<file path="src/rtl/reload_pkg.sv">
// reload_pkg: shared definitions for the reload_shadow slice.
//   RELOAD_WIDTH      default width of a reload value / observed count
//   RELOAD_DEFAULT_N  reload value driven after reset
//   reload_t          RELOAD_WIDTH-bit unsigned reload value
//   ptr_width()       ceil(log2(depth)), used for queue pointers and counts
package reload_pkg;

    localparam int RELOAD_WIDTH = 4;
    localparam logic [RELOAD_WIDTH-1:0] RELOAD_DEFAULT_N = 4'd9;

    typedef logic [RELOAD_WIDTH-1:0] reload_t;

    function automatic int ptr_width(input int depth);
        int w;
        w = 0;
        for (int i = 0; i < 31; i++) begin
            if ((1 << i) < depth) begin
                w = i + 1;
            end
        end
        return w;
    endfunction

endpackage

</file>
<file path="src/rtl/reload_queue.sv">
// reload_queue: DEPTH-entry FIFO holding pending reload values.
// All state changes on the falling edge of clk; synchronous active-low reset.
//   clk, rst_n  clock / synchronous active-low reset
//   flush       empties the queue, overriding push and pop on that edge
//   push, din   append din at the tail (ignored when full)
//   pop         drop the head entry (ignored when empty)
//   dout        current head entry (meaningless while count == 0)
//   count       number of stored entries, 0..DEPTH
//   full        count == DEPTH
module reload_queue
    import reload_pkg::*;
#(
    parameter int WIDTH = RELOAD_WIDTH,
    parameter int DEPTH = 2
) (
    input  logic                      clk,
    input  logic                      rst_n,
    input  logic                      flush,
    input  logic                      push,
    input  logic                      pop,
    input  logic [WIDTH-1:0]          din,
    output logic [WIDTH-1:0]          dout,
    output logic [ptr_width(DEPTH):0] count,
    output logic                      full
);

    localparam int PW = ptr_width(DEPTH);
    localparam int CW = PW + 1;
    localparam logic [PW-1:0] PTR_ONE  = PW'(1);
    localparam logic [CW-1:0] CNT_ONE  = CW'(1);
    localparam logic [CW-1:0] CNT_FULL = CW'(DEPTH);

    logic [WIDTH-1:0] mem [DEPTH];
    logic [PW-1:0]    wr_ptr;
    logic [PW-1:0]    rd_ptr;
    logic             do_push;
    logic             do_pop;

    assign full    = (count == CNT_FULL);
    assign do_push = push && !full && !flush;
    assign do_pop  = pop && (count != '0) && !flush;
    assign dout    = mem[rd_ptr];

    // Pointers wrap naturally because DEPTH is a power of two.
    always_ff @(negedge clk) begin
        if (!rst_n || flush) begin
            wr_ptr <= '0;
            rd_ptr <= '0;
            count  <= '0;
        end else begin
            if (do_push) begin
                wr_ptr <= wr_ptr + PTR_ONE;
            end
            if (do_pop) begin
                rd_ptr <= rd_ptr + PTR_ONE;
            end
            case ({do_push, do_pop})
                2'b10:   count <= count + CNT_ONE;
                2'b01:   count <= count - CNT_ONE;
                default: count <= count;
            endcase
        end
    end

    // Storage is not reset; entries are only read once count covers them.
    always_ff @(negedge clk) begin
        if (rst_n && do_push) begin
            mem[wr_ptr] <= din;
        end
    end

endmodule

</file>
<file path="src/rtl/reload_shadow.sv">
// reload_shadow: shadow register feeding the N input of a down counter.
// New reload values arrive over valid/ready and are queued; the head of the
// queue is committed to n_out only at a period boundary so a running count
// is never disturbed. All state changes on the falling edge of clk.
//   clk, rst_n   clock / synchronous active-low reset (falling edge)
//   load_data    new reload value, accepted when load_valid && load_ready
//   load_valid   load_data is valid
//   load_ready   queue has room (low while rst_n is low)
//   cnt          live count from the downstream counter
//   n_out        active reload value for the counter
//   reload_evt   registered pulse: the counter reloaded on the last edge
//   pend         number of queued, uncommitted values
//   flush        (only with RELOAD_SHADOW_FLUSH_EN) empties the queue
// Build option: define RELOAD_SHADOW_FLUSH_EN to add the flush input.
module reload_shadow
    import reload_pkg::*;
#(
    parameter int               WIDTH     = RELOAD_WIDTH,
    parameter int               DEPTH     = 2,
    parameter logic [WIDTH-1:0] DEFAULT_N = WIDTH'(RELOAD_DEFAULT_N)
) (
    input  logic                      clk,
    input  logic                      rst_n,
    input  logic [WIDTH-1:0]          load_data,
    input  logic                      load_valid,
    output logic                      load_ready,
    input  logic [WIDTH-1:0]          cnt,
    output logic [WIDTH-1:0]          n_out,
    output logic                      reload_evt,
    output logic [ptr_width(DEPTH):0] pend
`ifdef RELOAD_SHADOW_FLUSH_EN
    ,
    input  logic                      flush
`endif
);

    logic             flush_act;
    logic             q_full;
    logic [WIDTH-1:0] q_head;
    logic             cnt_is_zero;
    logic             cnt_is_one;
    logic             commit_cond;
    logic             do_commit;

`ifdef RELOAD_SHADOW_FLUSH_EN
    assign flush_act = flush;
`else
    assign flush_act = 1'b0;
`endif

    // Ready ignores a same-edge commit, so a full queue never accepts.
    assign load_ready = rst_n && !q_full;

    assign cnt_is_zero = (cnt == '0);
    assign cnt_is_one  = (cnt == WIDTH'(1));

    // cnt == 1: the counter reaches 0 this edge and reloads on the next one.
    // cnt == 0 with n_out == 0: the counter is stuck reloading zero.
    assign commit_cond = cnt_is_one || (cnt_is_zero && (n_out == '0));
    assign do_commit   = commit_cond && (pend != '0) && !flush_act;

    reload_queue #(
        .WIDTH (WIDTH),
        .DEPTH (DEPTH)
    ) u_queue (
        .clk   (clk),
        .rst_n (rst_n),
        .flush (flush_act),
        .push  (load_valid && load_ready),
        .pop   (do_commit),
        .din   (load_data),
        .dout  (q_head),
        .count (pend),
        .full  (q_full)
    );

    always_ff @(negedge clk) begin
        if (!rst_n) begin
            n_out      <= DEFAULT_N;
            reload_evt <= 1'b0;
        end else begin
            reload_evt <= cnt_is_zero;
            if (do_commit) begin
                n_out <= q_head;
            end
        end
    end

endmodule

</file>
<file path="config.mk">
export PLATFORM = asap7
export DESIGN_NAME = reload_shadow
export DESIGN_NICKNAME = d
export VERILOG_FILES = /design/src/rtl/reload_pkg.sv /design/src/rtl/reload_queue.sv /design/src/rtl/reload_shadow.sv
export SDC_FILE = /design/constraint.sdc
export NUM_CORES = 1
export LEC_CHECK = 0
export BUFFER_PORTS_ARGS = -buffer_cell BUFx2_ASAP7_75t_R
export CORE_MARGIN = 1
export CORE_UTILIZATION = 49
export CORNER = TC
export DETAILED_ROUTE_END_ITERATION = 16
export GPL_TIMING_DRIVEN = 0
export PLACE_DENSITY = 0.73
export SYNTH_ARGS = -nofsm -noshare
export SYNTH_HDL_FRONTEND = slang
export SYNTH_HIERARCHICAL = 1
export SYNTH_MINIMUM_KEEP_SIZE = 0
export SYNTH_SLANG_ARGS = --single-unit
</file>
<file path="constraint.sdc">
# times in ps, capacitances in fF
create_clock -name clk -period 750 [get_ports clk]
set_input_delay 37.5 -clock clk [delete_from_list [all_inputs] [get_ports clk]]
set_output_delay 37.5 -clock clk [all_outputs]
set_load 1 [all_outputs]
</file>
-- After elaboration in Yosys (flattened, before gate mapping)
Memory sizes are Yosys's and may differ from the RTL's. A register that Yosys moved wholly into a read port is not among the register bits.
Cells that the tools add are included.
- flip-flop bits (word level): 5
- latch bits: 0
- memory bits (writable): 8
- ROM bits: 0
- input bits: 11
- logic and storage cells: 30
- memories: 1
- add/sub/neg operators: 4
- $mul: 0
- div/mod/pow operators: 0
- magnitude comparators: 0
- equal/unequal tests: 4
- shift-type cells: 0
- mux-type cells: 3
- bitwise gates (word level): 0
- reduce and logical (&&, ||, !) cells: 14
- memory list (memory ; words ; bits a word ; read ports ; clocked after Yosys merged registers in ; write ports ; RTL line ; source):
    u_queue.mem ; 2 ; 4 ; 1 ; 1 ; 1 ; reload_queue.sv:33 ; logic [WIDTH-1:0] mem [DEPTH];
- operators by type and width (kind ; count):
    4-bit logical NOT ; 2
    1-bit logical AND ; 7
    2-bit equality test, second input constant ; 2
    4-bit by 1-bit equality test with 1-bit output, second input constant ; 1
    2-bit case mux with 2 select lines ; 1
    2-bit nonzero test ; 2
    1-bit adder, second input constant ; 2
    2-bit by 1-bit adder with 2-bit output, second input constant ; 1
    2-bit by 1-bit equality test with 1-bit output, second input constant ; 1
    1-bit logical NOT ; 2
    1-bit two-way mux ; 2
    2-bit by 1-bit subtractor with 2-bit output, second input constant ; 1
    1-bit logical OR ; 1

-- Depth between registers and ports, before layout
Gate-level depths: netlist (run 1).
- depth in word-level cells: 8
- mapped depth: 10

-- Cells and area by module
The synthesis (run 1) kept the hierarchy.
- modules (own cells, without submodules) (module ; times used ; cells an instance ; area an instance (sq um) ; sequential area each (sq um)):
    reload_queue ; 1 ; 78 ; 9.433 ; 3.791
    reload_shadow ; 1 ; 36 ; 3.922 ; 1.458

==> results of run 1 <==
==> flip-flops by register name, summed over array words and instances, names as in the netlist, named ones only <==
name,flops
reload_evt,1
u_queue/rd_ptr,1
u_queue/wr_ptr,1
n_out,4
u_queue/count,2
u_queue/mem,8
==> final cells by class <==
| type | instances | area [µm²] | area share (%) |
|---|---|---|---|
| Multi-Input combinational cell | 67 | 6.56 | 41.0 |
| Sequential cell | 18 | 5.25 | 32.8 |
| Timing Repair Buffer | 18 | 1.31 | 8.20 |
| Inverter | 24 | 1.11 | 6.93 |
| Tap cell | 38 | 1.11 | 6.93 |
| Buffer | 4 | 0.394 | 2.46 |
| Clock buffer | 3 | 0.219 | 1.37 |
| Tie cell | 1 | 0.0437 | 0.273 |
==> kinds of logic after synthesis <==
kind of cell,Yosys count,share of synthesized area [%]
simple gates,41,28.6
xor+xnor,2,2.40
other cells,1,0.328
compound gates,24,18.1
flops,18,39.3
buf+inv,28,11.2
==> Yosys cell counts <==
cell,number
AND4x1,1
BUFx6f,1
OA211x2,3
AO21x1,6
INVx1,23
OA21x2,12
NAND2x1,11
BUFx3,2
TIELOx1,1
BUFx2,1
OR3x1,3
OR4x1,4
NOR2x1,6
AND3x1,6
AO21x2,2
INVx5,1
OR2x4,1
OR5x1,1
AND4x2,1
XNOR2x2,2
OAI21x1,1
OR2x2,3
AND2x2,3
NOR3x1,1
DFFLQNx1,18
==> routing by layer <==
metal | vias up | part of all wire, % | track usage, %
M6 | 0 | 0 | 0
M2 | 474 | 41 | 12.0
M4 | 9 | 9.9 | 2.70
M7 | - | 0 | 0
M3 | 37 | 45 | 10.6
M5 | 0 | 3.4 | 1.84
M1 | 406 | - | -
==> stage by stage <==
step / cell area, µm² / std cells / total power, mW / hold slack (ps)
2_1_floorplan: 13.4 / 114 / 0.0445 / 67.3
3_3_place_gp: 15.8 / 170 / 0.0465 / 68.6
3_5_place_dp: 15.8 / 170 / 0.0467 / 70.1
4_1_cts: 16.0 / 173 / 0.0582 / 72.6
5_1_grt: 16.0 / 173 / 0.0601 / 74.2
6_report: 16.0 / 173 / 0.0582 / 72.5
==> worst max-delay path by stage <==
stage	end	slack [ps]
after floorplan	u_queue/count[0]	182
after global placement	u_queue/mem[1][2]	153
after detailed placement	u_queue/mem[1][2]	152
after CTS	load_ready	119
after global routing	load_ready	112
final	load_ready	119
==> critical path, delay by kind of cell, from the launching register on <==
family                 cells  cell delay, ps
buffers and inverters      4              72
AND/OR/NAND/NOR            2              42
flip-flops                 1              58
==> layout by cell type (no fill, tap or decap), types with 2 or more instances in the layout <==
master and n:
AO21x2 2, NAND2x1 11, OR4x1 4, AND3x1 6, BUFx2 22, DFFLQNx1 18
AO21x1 6, OR3x1 3, AND2x2 3, NOR2x1 6, XNOR2x2 2, BUFx3 2
OR2x2 3, OA21x2 12, INVx1 23, OA211x2 3
==> power groups by stage <==
stage          Sequential, mW  Clock (mW)  Combinational [mW]
2_1_floorplan          0.0347           0             0.00972
3_3_place_gp           0.0349           0              0.0117
3_5_place_dp           0.0349           0              0.0119
4_1_cts                0.0337      0.0126              0.0119
5_1_grt                0.0339      0.0136              0.0127
6_report               0.0337      0.0126              0.0119
==> summary.md, run 1 <==
| Metric | Value |
|---|---|
| Clock Pin Slew Worst Setup and Hold Paths | roughly 25 ps |
| Mapped Area | around 13 µm² |
| Endpoints failing setup | 0 |
| First-pass GRT wire length | around 370 µm |
| Layout filler cell count | 156 |
| Drt total wl | 203 µm |
| Syn. warnings | 33 |
| Die Span Y | just over 7 µm |
| DRC | 0 |
| Internal power | approximately 43 µW |
| M2 wire length | around 84 µm |
| Register share of total power | 57.9% |
| Pin count of the biggest net entering global routing | 14 |
| RSZ-0062 raised after global routing | false |
| Detailed Routing Iterations Pass 1 | 2 |
| Hold Crit Depth | 2 |
| Hold/Removal Path Class | flop to flop |
| Layout cell share with drive strength beyond 1 | between 30% and 40% |
| GPL Wtd Cong | 0.489 |
| VDD IR max | about 0.0015 V |
| Rows | 19 |
| M3 wire len | slightly above 90 µm |
| Sw frac | between 20% and 30% |
| Vias in the first global route | ~930 |
| # IOs | 19 |
| Initial DRC Count | 12 |
| Dpl ws | about 150 ps |
| P_leak | approximately 15 nW |
| CP Max Fanout | 8 |
| Min-Delay Startpoint | u_queue/mem[1][2] |
| Setup CP Type | flop to primary output |
| Seq cells post-synth | 18 |
| Total negative setup slack | 0 ps |
| DR vias/cell | between 5 and 6 |
| Syn nets | 125 |
| DP Wirelength | 165 µm |
| Total of max-cap violations | 0 |
| Die Wd | 7.22 µm |
| Path depth of the worst reg2reg path | 7 |
| Clock tree buffer depth | 2 |
| Worst Path Required | 713 ps |
| Post-DRT Antenna Nets | 0 |
| Port bufs | 18 |
| Die footprint | between 50 and 60 µm² |
| GRT overflow | 0 |
| Cell taking the most area after synthesis | DFFLQNx1 |
| P per Cell Area | between 3000 and 4000 nW/µm² |
| Worst-case clock skew | about 3.3 ps |
| Setup repair bufs after CTS | 0 |
| WP data arrival | slightly below 600 ps |
| Num CTS Buffers | 3 |
| Fin util | 60.1% |
| Post-synth top area share | around two fifths |
| Antenna Cells | 0 |
| Slew HR | 75.7% |
| CTS root buffer | BUFx2 |
| Synth-to-Final Area Change | 19.8% |
| Worst skew pair latency | about 46 ps |
| Crit Reg-Reg Endpoint | u_queue/mem[1][2] |
| Cell count after synthesis | 114 |
| Logic pwr share | slightly above 20% |
| Largest stage delay, worst path | between 50 and 60 ps |
| Max H-tree Level | 1 |
| CTS sink count | 18 |
| Reg2Reg Launch Point | u_queue/count[0] |
| Worst slew pin tran | 77.9 ps |
| Setup slack, reg-to-reg | 467 ps |
| CP Launch Point | u_queue/count[1] |
| Net load switching power | around 15 µW |
| Initial core utilization | around 50% |
| Seq/Total Area, Yosys | about 40% |
| Final net count | roughly 150 |
| Synth cell types | 25 |
| TritonCTS clock tree | built |
| Slowest-stage cell, CP | DFFLQNx1 |
| Endpoint with the worst hold slack | u_queue/mem[1][2] |
| Clk pwr share | about 22% |
| Top cells by area, synth | DFFLQNx1 39%, OA21x2 9.2%, INVx1 7.5% |
| Core area | 26.6 µm² |
| Post-CTS Hold Buffers | 0 |
| Setup WS post-layout | roughly 120 ps |
| CP endpoint kind | primary output |
| Worst-path cell chain | BUFx3 > INVx1 > AND2x2 > INVx1 > AND2x2 > BUFx2 |
| Via count | just over 900 |
| Slew Limit Fails | 0 |
| Status | complete, no violations |
| Post-CTS Resized | 0 |
| Drt wl/cell | 1.17 µm |
| Avg Synthesized Cell Area | around 0.12 µm² |
| Startpoint Class | flop |
| Fin. Hold Viols | 0 |
| GRT Overall Usage | 5.54% |
| WL M4 | around 20 µm |
Power figures use the tool's default switching activity.
==> run 2, diff against run 1 <==
--- a/config.mk
+++ b/config.mk
@@ -5,13 +5,14 @@
 export SDC_FILE = /design/constraint.sdc
 export NUM_CORES = 1
 export LEC_CHECK = 0
+export ABC_AREA = 1
 export BUFFER_PORTS_ARGS = -buffer_cell BUFx2_ASAP7_75t_R
 export CORE_MARGIN = 1
 export CORE_UTILIZATION = 49
 export CORNER = TC
 export DETAILED_ROUTE_END_ITERATION = 16
 export GPL_TIMING_DRIVEN = 0
-export PLACE_DENSITY = 0.73
+export PLACE_DENSITY = 0.72
 export SYNTH_ARGS = -nofsm -noshare
 export SYNTH_HDL_FRONTEND = slang
 export SYNTH_HIERARCHICAL = 1
==> constraint.sdc (replaced) <==
# times in ps, capacitances in fF
create_clock -name clk -period 620 [get_ports clk]
set_input_delay 31 -clock clk [delete_from_list [all_inputs] [get_ports clk]]
set_output_delay 31 -clock clk [all_outputs]
set_load 1 [all_outputs]
==> run 2 against run 1 <==
Die area up 13%. Hold slack worse by 5.2 ps. Core utilization up 1.7 points. Flip-flop and latch count unchanged. Register-to-register slack worse by 160 ps. Clock-buffer cell count up 1. Setup slack worse by 58 ps. Clock skew up 0.85 ps. Sequential power up 13%. Highest routed layer unchanged.
==> summary.md, run 2 <==
| Metric | Value |
|---|---|
| CP Max Fanout | 5 (-3) |
| Max reg flops | 8 (unchanged) |
| DRC | 0 (unchanged) |
| DR vias/cell | 5.14 (-4.0%) |
| Total negative setup slack | 0 ps (unchanged) |
| Drt wl/cell | 1.18 µm (+0.16%) |
| Post-CTS Resized | 0 (unchanged) |
| Reg2Reg Launch Point | u_queue/count[1] |
| Initial core utilization | 52.2% (+1.9 points) |
| Post-DRT Antenna Nets | 0 (unchanged) |
| Commonest cells after routing, fill and taps aside | 23 x INVx1, 22 x BUFx2, 18 x DFFLQNx1, 16 x NAND2x1, 16 x OAI21x1 |
| Syn. warnings | 33 (unchanged) |
| Design Area, Final | 18.8 µm² (+17%) |
| Seq cells post-synth | 18 (unchanged) |
| Crit Reg-Reg Endpoint | u_queue/count[0] |
| Worst setup path end | load_ready |
| CTS sink count | 18 (unchanged) |
| Num CTS Buffers | 3 (unchanged) |
| Pin count of the biggest net entering global routing | 11 (-3) |
| Registers with the most flip-flops | u_queue/mem (8), n_out (4), u_queue/count (2) |
| Worst Path Required | 589 ps (-124 ps) |
| Most common cell after layout, fill and taps aside | INVx1 |
| CTS root buffer | BUFx2 |
| Antenna Cells | 0 (unchanged) |
| CP endpoint kind | primary output |
| Avg Synthesized Cell Area | 0.123 µm² (+4.7%) |
| Startpoint Class | flop |
| Most frequent cell after synthesis | INVx1 |
| Port bufs | 18 (unchanged) |
| Cell count after synthesis | 129 (+13%) |
| Post-CTS Hold Buffers | 0 (unchanged) |
| Worst skew pair latency | 48 ps (+2 ps) |
| TritonCTS clock tree | built |
| Detailed Routing Iterations Pass 1 | 2 (unchanged) |
| Final net count | 166 (+12%) |
| Die Span Y | 7.68 µm (+6.4%) |
| Worst-case clock skew | 4.13 ps (+0.850 ps) |
| Mapped Area | 15.8 µm² (+18%) |
| Cell taking the most area after synthesis | DFFLQNx1 |
| # IOs | 19 (unchanged) |
| GPL Wtd Cong | 0.463 (-5.5%) |
| Total of max-cap violations | 0 (unchanged) |
| RSZ-0062 raised after global routing | false |
| First-pass GRT wire length | 398 µm (+7.3%) |
| Layout cell share with drive strength beyond 1 | 26.6% (-13 points) |
| Drt total wl | 228 µm (+12%) |
| Max H-tree Level | 1 (unchanged) |
| Die footprint | 59.0 µm² (+13%) |
| Power Total | 70.3 µW (+21%) |
| Die Wd | 7.68 µm (+6.4%) |
| Post-synth top area share | 33.2% (-6.1 points) |
| WP data arrival | 528 ps (-65 ps) |
| DP Wirelength | 192 µm (+16%) |
| Setup CP Type | flop to primary output |
| Rows | 20 (+1) |
| Placed Area | 18.4 µm² (+17%) |
| Min-Delay Startpoint | u_queue/rd_ptr |
| Ys flop type | DFFLQNx1 |
| Status | complete, no violations |
| Dpl ws | 60.5 ps (-91.5 ps) |
| Clock tree buffer depth | 2 (unchanged) |
| Path depth of the worst reg2reg path | 9 (+2) |
| Endpoints failing setup | 0 (unchanged) |
| GRT overflow | 0 (unchanged) |
| VDD IR max | 0.00196 V (+33%) |
| GRT Overall Usage | 5.31% (-0.23 points) |
| P per Cell Area | 3750 nW/µm² (+2.9%) |
| Slew Limit Fails | 0 (unchanged) |
| Async SR Flop Fraction | 0% (unchanged) |
| Layout filler cell count | 177 (+13%) |
| Seq/Total Area, Yosys | 33.2% (-6.1 points) |
| Initial DRC Count | 1 (-11) |
| Worst slew pin tran | 79.1 ps (+1.26 ps) |
| Synth cell types | 24 (-4.0%) |
| Slew HR | 75.3% (-0.39 points) |
| Via count | 997 (+7.7%) |
| Clock Pin Slew Worst Setup and Hold Paths | 28 ps (+3 ps) |
| Fin. Hold Viols | 0 (unchanged) |
| Setup WS post-layout | 61.0 ps (-58.4 ps) |
| Top cells by area, synth | DFFLQNx1 33%, OAI21x1 12%, NAND2x1 8.8% |
| Synth cell count leaders | 23 x INVx1, 18 x DFFLQNx1, 16 x NAND2x1, 16 x OAI21x1, 11 x NOR2x1 |
| CP Launch Point | u_queue/count[0] |
| Fin util | 61.9% (+1.7 points) |
| Synth-to-Final Area Change | 18.6% |
| Setup slack, reg-to-reg | 308 ps (-159 ps) |
| Core area | 30.3 µm² (+14%) |
| Top reg by flops | u_queue/mem |
| P_leak | 16.0 nW (+10%) |
| Vias in the first global route | 1005 (+7.8%) |
| Hold/Removal Path Class | flop to flop |
| Setup repair bufs after CTS | 0 (unchanged) |
run 2: final cells by class:
| cell class | count | area (µm²) | area share, % |
|---|---|---|---|
| plain buffers | 2 | 0.219 | 1.17 |
| clock buffers | 4 | 0.335 | 1.79 |
| inverters | 27 | 1.39 | 7.38 |
| multi-input cells | 81 | 8.92 | 47.6 |
| flip-flops and latches | 18 | 5.25 | 28.0 |
| well taps | 40 | 1.17 | 6.22 |
| tie cells | 4 | 0.175 | 0.932 |
| repair buffers | 18 | 1.31 | 6.99 |
run 2: cell families (layout without fill, tap and decap cells):
group / count (synthesis) / count (layout) / synth area share [%]
AO/OA/AOI/OAI: 30 / 30 / 21.1
other: 1 / 4 / 0.276
flip-flops: 18 / 18 / 33.2
buffers and inverters: 29 / 51 / 10.1
AND/OR/NAND/NOR: 51 / 51 / 35.3
run 2: worst max-delay path, cell delays in order, from the launching register on:
cell and delay (ps):
DFFLQNx1 86, INVx4 23, NOR2x2 21, NOR2x1 19, BUFx2 21
run 2: metrics by stage:
step                      hold WS, ps  std cells
after floorplan                  67.4        132
after global routing             69.7        194
after global placement           68.3        190
after CTS                        67.8        194
after detailed placement         69.8        190
final                            67.3        194
run 2: worst min-delay path by stage:
stage	endpoint	slack [ps]	cells past startpoint
after CTS	flop	68	1
after global routing	flop	70	1
after global placement	flop	68	1
final	flop	67	1
after detailed placement	flop	70	1
after floorplan	flop	67	1
run 2: layer usage:
metal / global-route usage [%] / vias to the layer above / wire, µm
M2: 11.0 / 504 / 89
M4: 2.26 / 8 / 21
M7: 0 / - / 0
M5: 2.02 / 0 / 7
M1: - / 445 / -
M3: 10.7 / 40 / 110
M6: 0 / 0 / 0
run 2: report_power, final:
part	leakage, nW	switching, mW	internal, mW
Combinational	11.7	0.00775	0.00511
Clock	0.341	0.0113	0.00794
Sequential	3.98	0.000902	0.0372
==> run 3, diff against run 2 <==
--- a/config.mk
+++ b/config.mk
@@ -7,12 +7,13 @@
 export LEC_CHECK = 0
 export ABC_AREA = 1
 export BUFFER_PORTS_ARGS = -buffer_cell BUFx2_ASAP7_75t_R
-export CORE_MARGIN = 1
+export CORE_MARGIN = 2
 export CORE_UTILIZATION = 49
 export CORNER = TC
 export DETAILED_ROUTE_END_ITERATION = 16
 export GPL_TIMING_DRIVEN = 0
 export PLACE_DENSITY = 0.72
+export REMOVE_ABC_BUFFERS = 1
 export SYNTH_ARGS = -nofsm -noshare
 export SYNTH_HDL_FRONTEND = slang
 export SYNTH_HIERARCHICAL = 1
==> constraint.sdc (replaced) <==
# times in ps, capacitances in fF
create_clock -name clk -period 700 [get_ports clk]
set_input_delay 35 -clock clk [delete_from_list [all_inputs] [get_ports clk]]
set_output_delay 35 -clock clk [all_outputs]
set_load 1 [all_outputs]
==> run 3 against run 2 <==
Clock power is 12% lower. Largest power group unchanged. Hold slack better by 0.37 ps. Combinational power is 13% lower. Design area is 1.2% lower. Sequential share of layout area is 0.33 points higher. Via count is 4.5% lower. Die area is 59% higher. Sequential power is 11% lower. First-iteration DRC count grew to 6.0 times the previous value.
==> summary.md, run 3 (same netlist as run 2, synthesis figures left out) <==
| Metric | Value |
|---|---|
| DR vias/cell | 4.96 (-3.5%) |
| Setup slack, reg-to-reg | 389 ps (+81 ps) |
| Synth-to-Final Area Change | 17.2% |
| Total of max-cap violations | 0 (unchanged) |
| Final net count | 164 (-1.2%) |
| Most common cell after layout, fill and taps aside | INVx1 |
| Max reg flops | 8 (unchanged) |
| Status | complete, no violations |
| CTS sink count | 18 (unchanged) |
| Hold/Removal Path Class | flop to flop |
| Commonest cells after routing, fill and taps aside | 23 x INVx1, 21 x BUFx2, 18 x DFFLQNx1, 16 x NAND2x1, 16 x OAI21x1 |
| CTS root buffer | BUFx2 |
| Worst skew pair latency | 47 ps (about the same) |
| Endpoints failing setup | 0 (unchanged) |
| TritonCTS clock tree | built |
| Clock tree buffer depth | 2 (unchanged) |
| Reg2Reg Launch Point | u_queue/count[1] |
| Crit Reg-Reg Endpoint | u_queue/count[0] |
| Placed Instances | 188 (-1.1%) |
| Num CTS Buffers | 3 (unchanged) |
| Setup repair bufs after CTS | 0 (unchanged) |
| # IOs | 19 (unchanged) |
| Die Span Y | 9.68 µm (+26%) |
| Detailed Routing Iterations Pass 1 | 2 (unchanged) |
| M3 global-route usage | 6.62% (-4.0 points) |
| Hold Worst Slack | 67.7 ps (+0.372 ps) |
| Post-CTS Hold Buffers | 0 (unchanged) |
| Drt total wl | 236 µm (+3.5%) |
| CP endpoint kind | primary output |
| Slew Limit Fails | 0 (unchanged) |
| Die footprint | 93.7 µm² (+59%) |
| M2 usage | 7.47% (-3.5 points) |
| Rows | 20 (unchanged) |
| GPL Wtd Cong | 0.491 (+6.0%) |
| Registers with the most flip-flops | u_queue/mem (8), n_out (4), u_queue/count (2) |
| Drt wl/cell | 1.23 µm (+4.6%) |
| Top reg by flops | u_queue/mem |
| Die Wd | 9.68 µm (+26%) |
| Slew HR | 70.6% (-4.7 points) |
| P per Cell Area | 3340 nW/µm² (-11%) |
| Fin. Hold Viols | 0 (unchanged) |
| P_leak | 15.5 nW (-3.3%) |
| Worst Path Required | 665 ps (+76 ps) |
| GRT Overall Usage | 3.52% (-1.8 points) |
| CP Max Fanout | 5 (unchanged) |
| Power Total | 61.9 µW (-12%) |
| Min-Delay Startpoint | u_queue/rd_ptr |
| GRT overflow | 0 (unchanged) |
| Initial core utilization | 52.2% (unchanged) |
| WP data arrival | 566 ps (+38 ps) |
| DP Wirelength | 204 µm (+6.7%) |
| Layout Cells excl Fill | 192 (-1.0%) |
| Total negative setup slack | 0 ps (unchanged) |
| Initial DRC Count | 6 (+5) |
| Post-DRT Antenna Nets | 0 (unchanged) |
| Port bufs | 18 (unchanged) |
| Via count | 952 (-4.5%) |
| Busiest grt layer | M2 |
| Antenna Cells | 0 (unchanged) |
| Worst slew pin tran | 94.0 ps (+14.9 ps) |
| VDD IR max | 0.00177 V (-10%) |
| Hold Crit Depth | 1 (unchanged) |
| Path depth of the worst reg2reg path | 9 (unchanged) |
| DRC | 0 (unchanged) |
| Post-CTS Resized | 0 (unchanged) |
| Grt M4 use | 1.78% (-0.49 points) |
| RSZ-0062 raised after global routing | false |
| Worst-case clock skew | 3.40 ps (-0.736 ps) |
| Core area | 30.3 µm² (unchanged) |
| Layout cell share with drive strength beyond 1 | 25.7% (-0.97 points) |
| First-pass GRT wire length | 421 µm (+5.8%) |
| Fin util | 61.2% (-0.72 points) |
| Startpoint Class | flop |
| Vias in the first global route | 1007 (+0.20%) |
| Setup CP Type | flop to primary output |
| Max H-tree Level | 1 (unchanged) |
| Pin count of the biggest net entering global routing | 11 (unchanged) |
| Clock Pin Slew Worst Setup and Hold Paths | 26 ps (-2 ps) |
-- run 3: cell types whose count changed in the layout (fill, tap and decap cells not counted) --
cell	previous run	this run
BUFx2	22	21
BUFx6f	1	0
-- run 3: layer usage --
| layer | wire length [µm] | vias up |
|---|---|---|
| M2 | 98 | 478 |
| M1 | - | 440 |
| M7 | 0 | - |
| M3 | 106 | 27 |
| M6 | 0 | 0 |
| M4 | 24 | 7 |
| M5 | 6 | 0 |
-- run 3: cell type report --
type / instances / area (µm²)
Fill cell: 166 / 11.8
Multi-Input combinational cell: 81 / 8.92
Sequential cell: 18 / 5.25
Inverter: 27 / 1.39
Timing Repair Buffer: 18 / 1.31
Tap cell: 40 / 1.17
Clock buffer: 4 / 0.335
Tie cell: 4 / 0.175
-- run 3: worst max-delay path by stage --
stage	startpoint	end	slack, ps	depth (start not counted)
floorplan	cnt[3]	u_queue/count[0]	130	8
global placement	cnt[3]	u_queue/count[0]	100	9
detailed placement	cnt[3]	u_queue/count[0]	97	9
CTS	u_queue/count[0]	load_ready	96	4
global route	u_queue/count[0]	load_ready	89	4
finish	u_queue/count[0]	load_ready	99	4
-- run 3: power by group --
group	internal [mW]	switching, mW
Clock	0.00703	0.00985
Combinational	0.00444	0.00670
Sequential	0.0330	0.000902
Total	0.0445	0.0175
-- run 3: stage by stage --
stage / worst slack [ps] / area [µm²]
floorplan: 130 / 15.7
global placement: 99.6 / 18.2
detailed placement: 96.8 / 18.2
CTS: 96.5 / 18.5
global route: 88.8 / 18.5
finish: 98.7 / 18.5
-- run 3: worst max-delay path, stage by stage (launching register included) --
cell and delay, ps:
DFFLQNx1 85, INVx4 23, NOR2x2 21, NOR2x1 19
BUFx2 22
